**src/rtl/tdm_1_to_4_demux_pkg.sv**
```systemverilog
// Shared definitions for the TDM 4:1 link: FSM states, slot geometry and error limit.
// The transmit side imports the same package so both ends agree on framing.
package tdm_1_to_4_demux_pkg;

   typedef enum logic {
      ST_HUNT = 1'b0,
      ST_RECV = 1'b1
   } state_e;

   localparam int N_SLOTS = 4;
   localparam int SLOT_W  = 2;

   localparam logic [3:0] ERR_MAX = 4'hF;

endpackage

```
**src/rtl/hex_7seg_bitwise.sv**
```systemverilog
// Shared hex-to-seven-segment decoder, active-low segments ordered {g,f,e,d,c,b,a}.
module hex_7seg_bitwise (
   input  logic [3:0] value_i,
   output logic [6:0] seg_o
);

   always_comb begin
      seg_o = 7'b1111111;
      case (value_i)
         4'h0: seg_o = 7'b1000000;
         4'h1: seg_o = 7'b1111001;
         4'h2: seg_o = 7'b0100100;
         4'h3: seg_o = 7'b0110000;
         4'h4: seg_o = 7'b0011001;
         4'h5: seg_o = 7'b0010010;
         4'h6: seg_o = 7'b0000010;
         4'h7: seg_o = 7'b1111000;
         4'h8: seg_o = 7'b0000000;
         4'h9: seg_o = 7'b0010000;
         4'hA: seg_o = 7'b0001000;
         4'hB: seg_o = 7'b0000011;
         4'hC: seg_o = 7'b1000110;
         4'hD: seg_o = 7'b0100001;
         4'hE: seg_o = 7'b0000110;
         default: seg_o = 7'b0001110;
      endcase
   end

endmodule

```
**src/rtl/tdm_tick_gen.sv**
```systemverilog
// Slot-rate tick generator: one-clock pulse every TICK_DIV cycles of CLOCK_50.
// Also used by the transmitter so both ends share the same slot timing.
module tdm_tick_gen #(
   parameter int TICK_DIV = 50_000_000
) (
   input  logic CLOCK_50,
   input  logic RESET_N,
   output logic tick
);

   localparam int CNT_W = (TICK_DIV > 1) ? $clog2(TICK_DIV) : 1;
   localparam logic [CNT_W-1:0] CNT_LAST = CNT_W'(TICK_DIV - 1);

   logic [CNT_W-1:0] cnt_q;
   logic [CNT_W-1:0] cnt_d;

   assign tick  = (cnt_q == CNT_LAST);
   assign cnt_d = tick ? '0 : cnt_q + 1'b1;

   always_ff @(posedge CLOCK_50 or negedge RESET_N) begin
      if (!RESET_N) begin
         cnt_q <= '0;
      end else begin
         cnt_q <= cnt_d;
      end
   end

endmodule

```
**src/rtl/tdm_1_to_4_demux_top.sv**
```systemverilog
// Receive end of the 4:1 TDM bit path: rebuilds a 4-bit word from one serial bit plus a
// frame-sync marker, counting frames broken by an unexpected sync.
module tdm_1_to_4_demux_top
   import tdm_1_to_4_demux_pkg::*;
#(
   parameter int TICK_DIV = 50_000_000,
   parameter int SYNC_FF  = 2
) (
   input  logic       CLOCK_50,
   input  logic       RESET_N,
   input  logic [1:0] SW,
   output logic [7:0] LEDR,
   output logic [6:0] HEX0,
   output logic [6:0] HEX1
);

   logic              tick;
   logic [1:0]        syncChain_q [SYNC_FF];
   logic              sd;
   logic              ss;
   state_e            state_q;
   logic [SLOT_W-1:0] slot_q;
   logic [N_SLOTS-1:0] staging_q;
   logic [N_SLOTS-1:0] word_q;
   logic [3:0]        errCnt_q;
   logic              frameValid_q;

   tdm_tick_gen #(
      .TICK_DIV (TICK_DIV)
   ) u_tick_gen (
      .CLOCK_50 (CLOCK_50),
      .RESET_N  (RESET_N),
      .tick     (tick)
   );

   // Slide switches are asynchronous to CLOCK_50, so both bits pass a flop chain first.
   always_ff @(posedge CLOCK_50 or negedge RESET_N) begin
      if (!RESET_N) begin
         for (int i = 0; i < SYNC_FF; i++) begin
            syncChain_q[i] <= 2'b00;
         end
      end else begin
         syncChain_q[0] <= SW;
         for (int i = 1; i < SYNC_FF; i++) begin
            syncChain_q[i] <= syncChain_q[i-1];
         end
      end
   end

   assign sd = syncChain_q[SYNC_FF-1][0];
   assign ss = syncChain_q[SYNC_FF-1][1];

   // A sync in RECV always restarts the frame at slot 0; only a mid-frame one is an error.
   always_ff @(posedge CLOCK_50 or negedge RESET_N) begin
      if (!RESET_N) begin
         state_q      <= ST_HUNT;
         slot_q       <= '0;
         staging_q    <= '0;
         word_q       <= '0;
         errCnt_q     <= '0;
         frameValid_q <= 1'b0;
      end else if (tick) begin
         frameValid_q <= 1'b0;
         case (state_q)
            ST_HUNT: begin
               if (ss) begin
                  staging_q <= {{(N_SLOTS-1){1'b0}}, sd};
                  slot_q    <= SLOT_W'(1);
                  state_q   <= ST_RECV;
               end
            end
            ST_RECV: begin
               if (ss) begin
                  if ((slot_q != '0) && (errCnt_q != ERR_MAX)) begin
                     errCnt_q <= errCnt_q + 4'd1;
                  end
                  staging_q <= {{(N_SLOTS-1){1'b0}}, sd};
                  slot_q    <= SLOT_W'(1);
               end else begin
                  staging_q[slot_q] <= sd;
                  slot_q            <= slot_q + 1'b1;
                  if (slot_q == SLOT_W'(N_SLOTS - 1)) begin
                     word_q       <= {sd, staging_q[N_SLOTS-2:0]};
                     frameValid_q <= 1'b1;
                     state_q      <= ST_HUNT;
                  end
               end
            end
            default: begin
               state_q <= ST_HUNT;
               slot_q  <= '0;
            end
         endcase
      end
   end

   assign LEDR = {frameValid_q, (state_q == ST_RECV), slot_q, word_q};

   hex_7seg_bitwise u_hex_word (
      .value_i (word_q),
      .seg_o   (HEX0)
   );

   hex_7seg_bitwise u_hex_err (
      .value_i (errCnt_q),
      .seg_o   (HEX1)
   );

endmodule
```
**config.mk**
```make
export PLATFORM = asap7
export DESIGN_NAME = tdm_1_to_4_demux_top
export DESIGN_NICKNAME = d
export VERILOG_FILES = /design/src/rtl/tdm_1_to_4_demux_pkg.sv /design/src/rtl/hex_7seg_bitwise.sv /design/src/rtl/tdm_tick_gen.sv /design/src/rtl/tdm_1_to_4_demux_top.sv
export SDC_FILE = /design/constraint.sdc
export NUM_CORES = 1
export LEC_CHECK = 0
export ABC_AREA = 1
export BUFFER_PORTS_ARGS = -buffer_cell BUFx2_ASAP7_75t_R
export CORE_ASPECT_RATIO = 0.7
export CORE_MARGIN = 1
export CORE_UTILIZATION = 40
export CORNER = WC
export CTS_CLUSTER_DIAMETER = 5
export CTS_CLUSTER_SIZE = 20
export DETAILED_ROUTE_END_ITERATION = 8
export GPL_ROUTABILITY_DRIVEN = 1
export PLACE_DENSITY = 0.63
export SYNTH_ARGS = -nofsm -noshare
export SYNTH_HDL_FRONTEND = slang
export SYNTH_HIERARCHICAL = 1
export SYNTH_MINIMUM_KEEP_SIZE = 0
export SYNTH_SLANG_ARGS = --single-unit
```
**constraint.sdc**
```tcl
# times in ps, capacitances in fF
create_clock -name CLOCK_50 -period 500 [get_ports CLOCK_50]
set_clock_uncertainty 15 [all_clocks]
set_input_delay 0 -clock CLOCK_50 [delete_from_list [all_inputs] [get_ports CLOCK_50]]
set_output_delay 0 -clock CLOCK_50 [all_outputs]
set_load 0.5 [all_outputs]
```
==> results.json, run 1 <==
{
  "synth-seq-cells": 45,
  "power.density_nw_per_um2": 1790,
  "post_drt_wl_per_cell_um": 1.55,
  "synth-simple-area-share_pct": 39.4,
  "endpoint_kind": "flop",
  "synth_comb_area_leader": "simple AND/OR/NAND/NOR gates",
  "io_pins": 26,
  "critPathArrivalTime_ps": 513,
  "synthesis.instances": 361,
  "utilization_pct": 47.6,
  "hold_viol": 0,
  "worstPathRequired_ps": 538,
  "timing.rr.start": "u_tick_gen/cnt_q[13]",
  "run_status": "finished clean",
  "initial_core_util_pct": 41.4,
  "final.period_utilization_pct": 94.9,
  "synth-seq-area-share_pct": 33.2,
  "total_design_power_uw": 106,
  "r2r_slack_ps": 25,
  "hold_slack_ps": 19.3,
  "floorplan.rows": 34,
  "first_iter_violations": 74,
  "rsz_0062_raised_after_global_routing": "no",
  "yosys_warning_total": 35,
  "vertical_extent_of_the_die_um": 11.5,
  "power_leakage_nw": 686,
  "clock_tree.root_cell": "BUFx4_ASAP7_75t_R",
  "preCtsSetupSlack_ps": 4.59,
  "placement.io_buffers": 25,
  "timing_worst_setup_path_type": "reg -> reg",
  "grt_first_pass_wirelength_mm": 1.35,
  "clkLatencyLatePin_ps": 85,
  "setup_viol": 0,
  "post_synthesis_compound_gate_area_fraction_pct": 12.6,
  "gp_routability_congestion": 0.575,
  "nNetsFinal": 472,
  "final_non_filler_cells": 537,
  "cts_buffers": 5,
  "area_growth_pct": 15.1,
  "gr-total-overflow": 0,
  "grt_pass1_vias": 2924,
  "drt_pass1_iterations": 2,
  "die_area_um2": 178,
  "total_number_of_clock_tree_sinks": 45,
  "grt.total_usage_pct": 5.80,
  "synth_area_um2": 51.3,
  "critical_path.max_fanout": 8,
  "drt-total-wl_um": 835,
  "share_of_cells_above_drive_strength_1_pct": 35.4,
  "r2r_end": "word_q[3]",
  "cts-root-to-sink-buffers": 2,
  "cts_tree": "built",
  "finalMaxSlewViolations": 0,
  "design.core.area_um2": 124,
  "synth.distinct_cells": 33,
  "dpl_cells": 502,
  "max-cap-violations": 0,
  "max_ir_drop_vdd_mv": 0.956,
  "vias": 3276,
  "hold_path_class": "in -> async",
  "xor_xnor_share_of_the_synthesized_area_pct": 5.68,
  "fmax_mhz": 2110,
  "final_common_cell": "BUFx2_ASAP7_75t_R",
  "cts.clk_slew.worst_paths_ps": 44,
  "hpwlAfterDp_um": 667,
  "slew-limit-headroom_pct": 39.2,
  "drcViolationCount": 0,
  "worst-r2r-cell-count": 10,
  "start_kind": "flop",
  "final_period_minus_worst_setup_slack_ps": 475,
  "layout.cells.most_common_list": "BUFx2_ASAP7_75t_R, NAND2x1_ASAP7_75t_R, NOR2x1_ASAP7_75t_R",
  "grt_max_degree": 29,
  "postLayoutSetupSlackWorst_ps": 25.4,
  "h-tree-depth": 2,
  "route.detailed.vias_per_inst": 6.10,
  "synth_fa_ha_area_share_pct": 0,
  "detail-route-antenna-nets": 0,
  "num_antenna_cells": 0,
  "die-width_um": 15.5,
  "timing_worst_slew_pin_value_ps": 195,
  "syn_area_per_cell_um2": 0.142
}
-- layer usage --
metal  routed length (um)  track usage, %  part of all wire [%]
M7                      0               0                     0
M6                      0               0                     0
M5                     22            1.63                   2.6
M4                     56            1.43                   6.7
M3                    374            10.0                    45
M2                    381            15.4                    46
-- cells in the mapped netlist (all sizes together) --
cell type	instances	area [um^2]
TIEHI	2	0.0875
NOR2	69	6.97
NAND3	23	4.21
XOR2	14	2.27
AND3	1	0.204
OA21	10	1.02
DFFASRHQN	45	17.1
OAI21	29	3.38
OR2	1	0.0875
AND4	5	0.554
AO21	11	0.962
NOR3	5	0.802
OAI22	1	0.146
XNOR2	4	0.642
AOI21	8	0.933
OR3	3	0.262
NAND2	64	6.12
BUF	13	2.27
INV	42	2.30
AND2	11	1.02
-- worst max-delay path, stage by stage (launching register included) --
cell                     delay, ps
DFFASRHQNx1_ASAP7_75t_R        100
NOR2x1_ASAP7_75t_R              39
NAND2x2_ASAP7_75t_R             30
INVx1_ASAP7_75t_R               39
NAND3x2_ASAP7_75t_R             45
NOR2x2_ASAP7_75t_R              28
INVx2_ASAP7_75t_R               22
NOR2x2_ASAP7_75t_R              32
NAND2x2_ASAP7_75t_R             49
NAND2x1_ASAP7_75t_R             25
OAI21x1_ASAP7_75t_R             17
-- flip-flops by register name (all words and copies together), names as in the netlist, 2 cells and up --
| name | count |
|---|---|
| slot_q | 2 |
| staging_q | 3 |
| errCnt_q | 4 |
| syncChain_q | 2 |
| word_q | 4 |
| u_tick_gen/cnt_q | 26 |
-- kinds of logic after synthesis --
| kind of cell | Yosys count |
|---|---|
| buf+inv | 55 |
| xor+xnor | 18 |
| flops | 45 |
| simple gates | 182 |
| other cells | 2 |
| compound gates | 59 |
-- area by class of cell --
class / instances / area, um^2
fill: 670 / 64.9
multi-input combinational: 259 / 29.7
sequential: 45 / 17.1
timing repair buffer: 70 / 5.13
inverter: 42 / 2.32
tap: 68 / 1.98
tie: 45 / 1.97
clock buffer: 6 / 0.714
clock inverter: 2 / 0.146
-- through the flow --
step	cell area, um^2	setup TNS [ps]
global placement	56.1	0
detailed placement	56.1	0
CTS	58.1	0
global route	59.0	0
floorplan	53.2	-43.4
finish	59.0	0
-- where the power goes --
| group | switching, mW | internal, mW |
|---|---|---|
| logic | 0.00426 | 0.00158 |
| registers | 0.000310 | 0.0487 |
| clock network | 0.0279 | 0.0221 |
-- worst max path at each step --
stage	startpoint	to	slack (ps)	depth (start not counted)
3_5_place_dp	u_tick_gen/cnt_q[14]	errCnt_q[0]	5	10
2_1_floorplan	u_tick_gen/cnt_q[0]	word_q[1]	-8	10
4_1_cts	errCnt_q[0]	HEX1[3]	3	6
6_report	u_tick_gen/cnt_q[13]	word_q[3]	25	10
5_1_grt	u_tick_gen/cnt_q[21]	word_q[3]	4	10
3_3_place_gp	u_tick_gen/cnt_q[14]	errCnt_q[0]	7	10
-- repair_timing --
item | 4_1_cts | 5_1_grt
gates cloned | 0 | 0
endpoints found under the setup margin | 3 | 13
hold endpoints to repair | 30 | 1
hold buffers | 14 | 1
setup buffers | 2 | 10
pin swaps | 0 | 2
gates resized for setup | 0 | 3
No activity file was read; power rests on OpenSTA's default activity.
==> run 2: changes to the inputs <==
--- a/config.mk
+++ b/config.mk
@@ -5,17 +5,18 @@
 export SDC_FILE = /design/constraint.sdc
 export NUM_CORES = 1
 export LEC_CHECK = 0
-export ABC_AREA = 1
 export BUFFER_PORTS_ARGS = -buffer_cell BUFx2_ASAP7_75t_R
-export CORE_ASPECT_RATIO = 0.7
+export CELL_PAD_IN_SITES_DETAIL_PLACEMENT = 2
+export CELL_PAD_IN_SITES_GLOBAL_PLACEMENT = 2
+export CORE_ASPECT_RATIO = 1.75
 export CORE_MARGIN = 1
-export CORE_UTILIZATION = 40
+export CORE_UTILIZATION = 37
 export CORNER = WC
 export CTS_CLUSTER_DIAMETER = 5
 export CTS_CLUSTER_SIZE = 20
 export DETAILED_ROUTE_END_ITERATION = 8
 export GPL_ROUTABILITY_DRIVEN = 1
-export PLACE_DENSITY = 0.63
+export PLACE_DENSITY = 0.8
 export SYNTH_ARGS = -nofsm -noshare
 export SYNTH_HDL_FRONTEND = slang
 export SYNTH_HIERARCHICAL = 1
==> results.json, run 2 <==
{
  "max_ffs_per_register": 26,
  "r2r_end": "word_q[0]",
  "preCtsSetupSlack_ps": -27.4,
  "synth_fa_ha_area_share_pct": 0.650,
  "grt_pass1_vias": 3047,
  "first_iter_violations": 71,
  "max_flop_register": "u_tick_gen/cnt_q",
  "drcViolationCount": 0,
  "timing_worst_slew_pin_value_ps": 241,
  "clkLatencyLatePin_ps": 86,
  "ff_latch_area_um2": 17.1,
  "total_design_power_uw": 102,
  "num_antenna_cells": 0,
  "max_ir_drop_vdd_mv": 0.790,
  "synth_comb_area_leader": "simple AND/OR/NAND/NOR gates",
  "post_drt_wl_per_cell_um": 1.84,
  "vertical_extent_of_the_die_um": 15.8,
  "multi_input_area_um2": 19.9,
  "utilization_pct": 48.0,
  "total_number_of_clock_tree_sinks": 45,
  "hold_path_class": "in -> async",
  "io_pins": 26,
  "timing_worst_setup_path_type": "reg -> reg",
  "die-width_um": 9.90,
  "cp_slowest_stage_delay_ps": 101,
  "ys_top_cells_by_count": "DFFASRHQNx1_ASAP7_75t_R, INVx1_ASAP7_75t_R, AO21x1_ASAP7_75t_R",
  "synth_top_area_share_pct": 42.2,
  "gr-total-overflow": 0,
  "initial_core_util_pct": 38.2,
  "timing.rr.start": "u_tick_gen/cnt_q[20]",
  "worstSetupPathDepth": 8,
  "reg_top3": "u_tick_gen/cnt_q x26, errCnt_q x4, word_q x4",
  "cts-root-to-sink-buffers": 2,
  "gp_routability_congestion": 0.528,
  "run_status": "complete, but fails checks",
  "most_area_hungry_cell_type_in_the_yosys_netlist": "DFFASRHQNx1_ASAP7_75t_R",
  "nNetsFinal": 410,
  "final.period_utilization_pct": 107,
  "floorplan.rows": 50,
  "cts_buffers": 5,
  "synth.area.top_cells": "DFFASRHQNx1_ASAP7_75t_R, AO21x1_ASAP7_75t_R, OAI21x1_ASAP7_75t_R, AND3x1_ASAP7_75t_R, AND2x2_ASAP7_75t_R",
  "cpLargestDelayFamily": "simple AND/OR/NAND/NOR gates",
  "r2r_slack_ps": -34,
  "cts_tree": "built",
  "h-tree-depth": 2,
  "dominantRegCellSynth": "DFFASRHQNx1_ASAP7_75t_R",
  "cp-endpoint": "word_q[0]",
  "synth-simple-area-share_pct": 26.8,
  "power_leakage_nw": 620,
  "critPathArrivalTime_ps": 574,
  "crit_path_cell_trace": "OR5x1, OR4x1, OR3x2, INVx3, INVx4, OR5x2, AND2x2, AOI21x1",
  "worstPathBufferInverterCount": 2,
  "start_kind": "flop",
  "synth_area_um2": 40.4,
  "drt_pass1_iterations": 2,
  "finalMaxSlewViolations": 0,
  "power.density_nw_per_um2": 2010,
  "share_of_cells_above_drive_strength_1_pct": 40.0,
  "grt_max_degree": 35,
  "rsz_0062_raised_after_global_routing": "yes",
  "final_period_minus_worst_setup_slack_ps": 534,
  "vias": 2949,
  "syn_area_per_cell_um2": 0.142,
  "fmax_mhz": 1870,
  "worst_path_slowest_cell": "DFFASRHQNx1_ASAP7_75t_R",
  "synthArstFlopShare_pct": 100,
  "drt-total-wl_um": 931,
  "synth-seq-area-share_pct": 42.2,
  "xor_xnor_share_of_the_synthesized_area_pct": 4.37,
  "synthesis.instances": 285,
  "worst-r2r-cell-count": 8,
  "grt_first_pass_wirelength_mm": 1.50,
  "worstPathRequired_ps": 540,
  "route.detailed.vias_per_inst": 5.82,
  "filler_cell_count": 734,
  "critical_path.max_fanout": 6,
  "hold_slack_ps": 19.1,
  "post_synthesis_compound_gate_area_fraction_pct": 16.9,
  "slew-limit-headroom_pct": 24.6,
  "endpoint_kind": "flop",
  "final_common_cell": "BUFx2_ASAP7_75t_R",
  "hold_viol": 0,
  "yosys_warning_total": 35,
  "max-cap-violations": 0,
  "grt.total_usage_pct": 7.60,
  "setup_viol": 12,
  "design.core.area_um2": 106,
  "placement.io_buffers": 25,
  "layout.cells.most_common_list": "BUFx2_ASAP7_75t_R, DFFASRHQNx1_ASAP7_75t_R, TIEHIx1_ASAP7_75t_R",
  "area_growth_pct": 25.6,
  "synth-seq-cells": 45,
  "postLayoutSetupSlackWorst_ps": -33.5,
  "cp-startpoint": "u_tick_gen/cnt_q[20]",
  "cts.clk_slew.worst_paths_ps": 43,
  "clock_tree.root_cell": "BUFx4_ASAP7_75t_R",
  "die_area_um2": 157,
  "synth.distinct_cells": 43,
  "synthMostInstantiatedCell": "DFFASRHQNx1_ASAP7_75t_R",
  "detail-route-antenna-nets": 0,
  "hpwlAfterDp_um": 738,
  "failed_checks": "setup timing"
}
-- run 2: cells by family (layout without fill, tap and decap cells) --
kind of cell	Yosys count	count (layout)
flops	45	45
compound gates	61	61
xor+xnor	11	11
buf+inv	50	129
other cells	2	45
simple gates	114	114
fa+ha+maj	2	2
-- run 2: worst min-delay path by stage --
stage / startpoint / to / slack, ps / depth (start not counted)
finish: RESET_N / syncChain_q[3] / 19 / 6
global placement: SW[1] / syncChain_q[3] / -8 / 1
CTS: RESET_N / syncChain_q[3] / 20 / 6
global route: RESET_N / syncChain_q[2] / 21 / 6
detailed placement: SW[0] / syncChain_q[2] / -8 / 1
floorplan: RESET_N / errCnt_q[0] / -43 / 0
-- run 2: metal layers --
metal / vias up / wire length [um] / GRT usage (%)
M3: 63 / 600 / 20.6
M1: 1175 / - / -
M5: 0 / 19 / 2.08
M6: 0 / 0 / 0
M7: - / 0 / 0
M4: 18 / 23 / 1.35
M2: 1693 / 287 / 11.9
-- run 2: timing repair --
action | in CTS | in global routing
endpoints found under the hold margin | 36 | 0
gates resized for setup | 2 | 3
setup endpoints to repair | 13 | 16
setup buffers | 1 | 4
hold buffers | 15 | 0
-- run 2: final cells by class --
class	count	share of cell area (%)
sequential	45	33.6
clock inverter	3	0.517
clock buffer	5	1.01
inverter	37	3.91
tie	45	3.88
timing repair buffer	84	12.1
tap	100	5.75
multi-input combinational	188	39.2
-- run 2: power by group --
part	total (mW)	switching, mW	internal, mW
clock	0.0465	0.0298	0.0168
sequential	0.0491	0.000304	0.0487
combinational	0.00637	0.00431	0.00154
total	0.102	0.0344	0.0670
-- run 2: worst min-delay path: cells and delay by family --
kind	cells	cell delay, ps
buffers and inverters	6	168
-- run 2: stage by stage --
step / cell area (um^2) / setup TNS, ps / std cells
final: 50.8 / -276 / 507
after global routing: 50.8 / -418 / 507
after CTS: 50.4 / -275 / 503
after detailed placement: 48.4 / -202 / 479
after global placement: 48.4 / -123 / 479
after floorplan: 42.5 / -930 / 328
==> run 3: changes to the inputs <==
--- a/config.mk
+++ b/config.mk
@@ -17,6 +17,7 @@
 export DETAILED_ROUTE_END_ITERATION = 8
 export GPL_ROUTABILITY_DRIVEN = 1
 export PLACE_DENSITY = 0.8
+export RECOVER_POWER = 100
 export SYNTH_ARGS = -nofsm -noshare
 export SYNTH_HDL_FRONTEND = slang
 export SYNTH_HIERARCHICAL = 1
==> results.json, run 3 (synthesis results as in run 2) <==
{
  "worstPathRequired_ps": 540,
  "timing.rr.start": "u_tick_gen/cnt_q[20]",
  "dpl_cells": 479,
  "die_area_um2": 157,
  "power_leakage_nw": 619,
  "slew-limit-headroom_pct": 24.6,
  "final_period_minus_worst_setup_slack_ps": 534,
  "detail-route-antenna-nets": 0,
  "io_pins": 26,
  "utilization_pct": 48.0,
  "floorplan.rows": 50,
  "drt_pass1_iterations": 2,
  "layout.cells.most_common_list": "BUFx2_ASAP7_75t_R, DFFASRHQNx1_ASAP7_75t_R, TIEHIx1_ASAP7_75t_R",
  "start_kind": "flop",
  "grt_first_pass_wirelength_mm": 1.50,
  "hold_slack_ps": 19.1,
  "final.period_utilization_pct": 107,
  "vias": 2949,
  "design.core.area_um2": 106,
  "hold_viol": 0,
  "critPathArrivalTime_ps": 574,
  "run_status": "complete, but fails checks",
  "total_design_power_uw": 102,
  "final_common_cell": "BUFx2_ASAP7_75t_R",
  "r2r_end": "word_q[0]",
  "final_cell_area_um2": 50.7,
  "cts_tree": "built",
  "critical_path.max_fanout": 6,
  "fmax_mhz": 1870,
  "area_growth_pct": 25.6,
  "max_ffs_per_register": 26,
  "timing_worst_slew_pin_value_ps": 241,
  "grt_max_degree": 35,
  "route.detailed.vias_per_inst": 5.82,
  "finalMaxSlewViolations": 0,
  "postLayoutSetupSlackWorst_ps": -33.5,
  "final_setup_tns_ps": -282,
  "hold_path_class": "in -> async",
  "cp-startpoint": "u_tick_gen/cnt_q[20]",
  "gr-total-overflow": 0,
  "max_flop_register": "u_tick_gen/cnt_q",
  "placement.io_buffers": 25,
  "max_ir_drop_vdd_mv": 0.790,
  "worst-r2r-cell-count": 8,
  "cts-root-to-sink-buffers": 2,
  "failed_checks": "setup timing",
  "num_antenna_cells": 0,
  "drt-total-wl_um": 931,
  "h-tree-depth": 2,
  "power.sequential.fraction_pct": 48.1,
  "setup_viol": 13,
  "r2r_slack_ps": -34,
  "hpwlAfterDp_um": 738,
  "switching_share_pct": 33.7,
  "vertical_extent_of_the_die_um": 15.8,
  "power_frac_comb_pct": 6.3,
  "post_drt_wl_per_cell_um": 1.84,
  "clock_tree.root_cell": "BUFx4_ASAP7_75t_R",
  "placed_cell_area_um2": 48.4,
  "share_of_cells_above_drive_strength_1_pct": 39.6,
  "die-width_um": 9.90,
  "power.clock.fraction_pct": 45.6,
  "clkLatencyLatePin_ps": 86,
  "timing_worst_setup_path_type": "reg -> reg",
  "reg_top3": "u_tick_gen/cnt_q x26, errCnt_q x4, word_q x4",
  "final_non_filler_cells": 507,
  "grt_pass1_vias": 3047,
  "drcViolationCount": 0,
  "initial_core_util_pct": 38.2,
  "gp_routability_congestion": 0.528,
  "rsz_0062_raised_after_global_routing": "yes",
  "p_int_uw": 67.0,
  "cts_buffers": 5,
  "cp-endpoint": "word_q[0]",
  "cts.clk_slew.worst_paths_ps": 43,
  "nNetsFinal": 410,
  "endpoint_kind": "flop",
  "netSwitchingPower_uw": 34.4,
  "grt.total_usage_pct": 7.60,
  "preCtsSetupSlack_ps": -27.4,
  "total_number_of_clock_tree_sinks": 45,
  "first_iter_violations": 71,
  "max-cap-violations": 0,
  "power.density_nw_per_um2": 2010
}
==> run 3: changes by cell type in the layout (fill, tap and decap cells not counted) <==
cell	before	now
INVx1_ASAP7_75t_R	26	28
INVx2_ASAP7_75t_R	6	4
==> run 3: per-layer routing <==
layer / routed length [um] / share of wire [%] / global-route usage [%]
M7: 0 / 0 / 0
M6: 0 / 0 / 0
M5: 19 / 2.0 / 2.08
M4: 23 / 2.5 / 1.35
M3: 600 / 64 / 20.6
M2: 287 / 31 / 11.9
==> run 3: area by class of cell <==
class                   count  area [um^2]
tie cells                  45         1.97
clock buffers               5        0.510
clock inverters             3        0.262
flip-flops and latches     45         17.1
multi-input cells         188         19.9
fillers                   734         55.0
well taps                 100         2.92
inverters                  37         1.95
repair buffers             84         6.15
==> run 3: what timing repair did <==
item                                    4_1_cts  5_1_grt
endpoints found under the setup margin       13       16
resized for setup                             2        3
hold buffers                                 15        0
endpoints found under the hold margin        36        0
gates cloned                                  0        0
setup buffers                                 1        4
==> run 3: worst min path at each step <==
stage	startpoint	endpoint	slack, ps	depth (start not counted)
after floorplan	RESET_N	errCnt_q[0]	-43	0
after global placement	SW[1]	syncChain_q[3]	-8	1
after detailed placement	SW[0]	syncChain_q[2]	-8	1
after CTS	RESET_N	syncChain_q[3]	20	6
after global routing	RESET_N	syncChain_q[2]	21	6
final	RESET_N	syncChain_q[3]	19	6
==> run 3: power groups by stage <==
stage                     combinational [mW]  clock (mW)  sequential (mW)
after global routing                 0.00680      0.0494           0.0490
final                                0.00637      0.0465           0.0491
after floorplan                      0.00253           0           0.0506
after CTS                            0.00621      0.0473           0.0491
after global placement               0.00463           0           0.0507
after detailed placement             0.00465           0           0.0507
==> run 3: worst max-delay path: stages (launching register included) <==
cell                     delay (ps)
DFFASRHQNx1_ASAP7_75t_R         101
OR5x1_ASAP7_75t_R                84
OR4x1_ASAP7_75t_R                58
OR3x2_ASAP7_75t_R                59
INVx3_ASAP7_75t_R                20
INVx4_ASAP7_75t_R                12
OR5x2_ASAP7_75t_R                91
AND2x2_ASAP7_75t_R               45
AOI21x1_ASAP7_75t_R              18
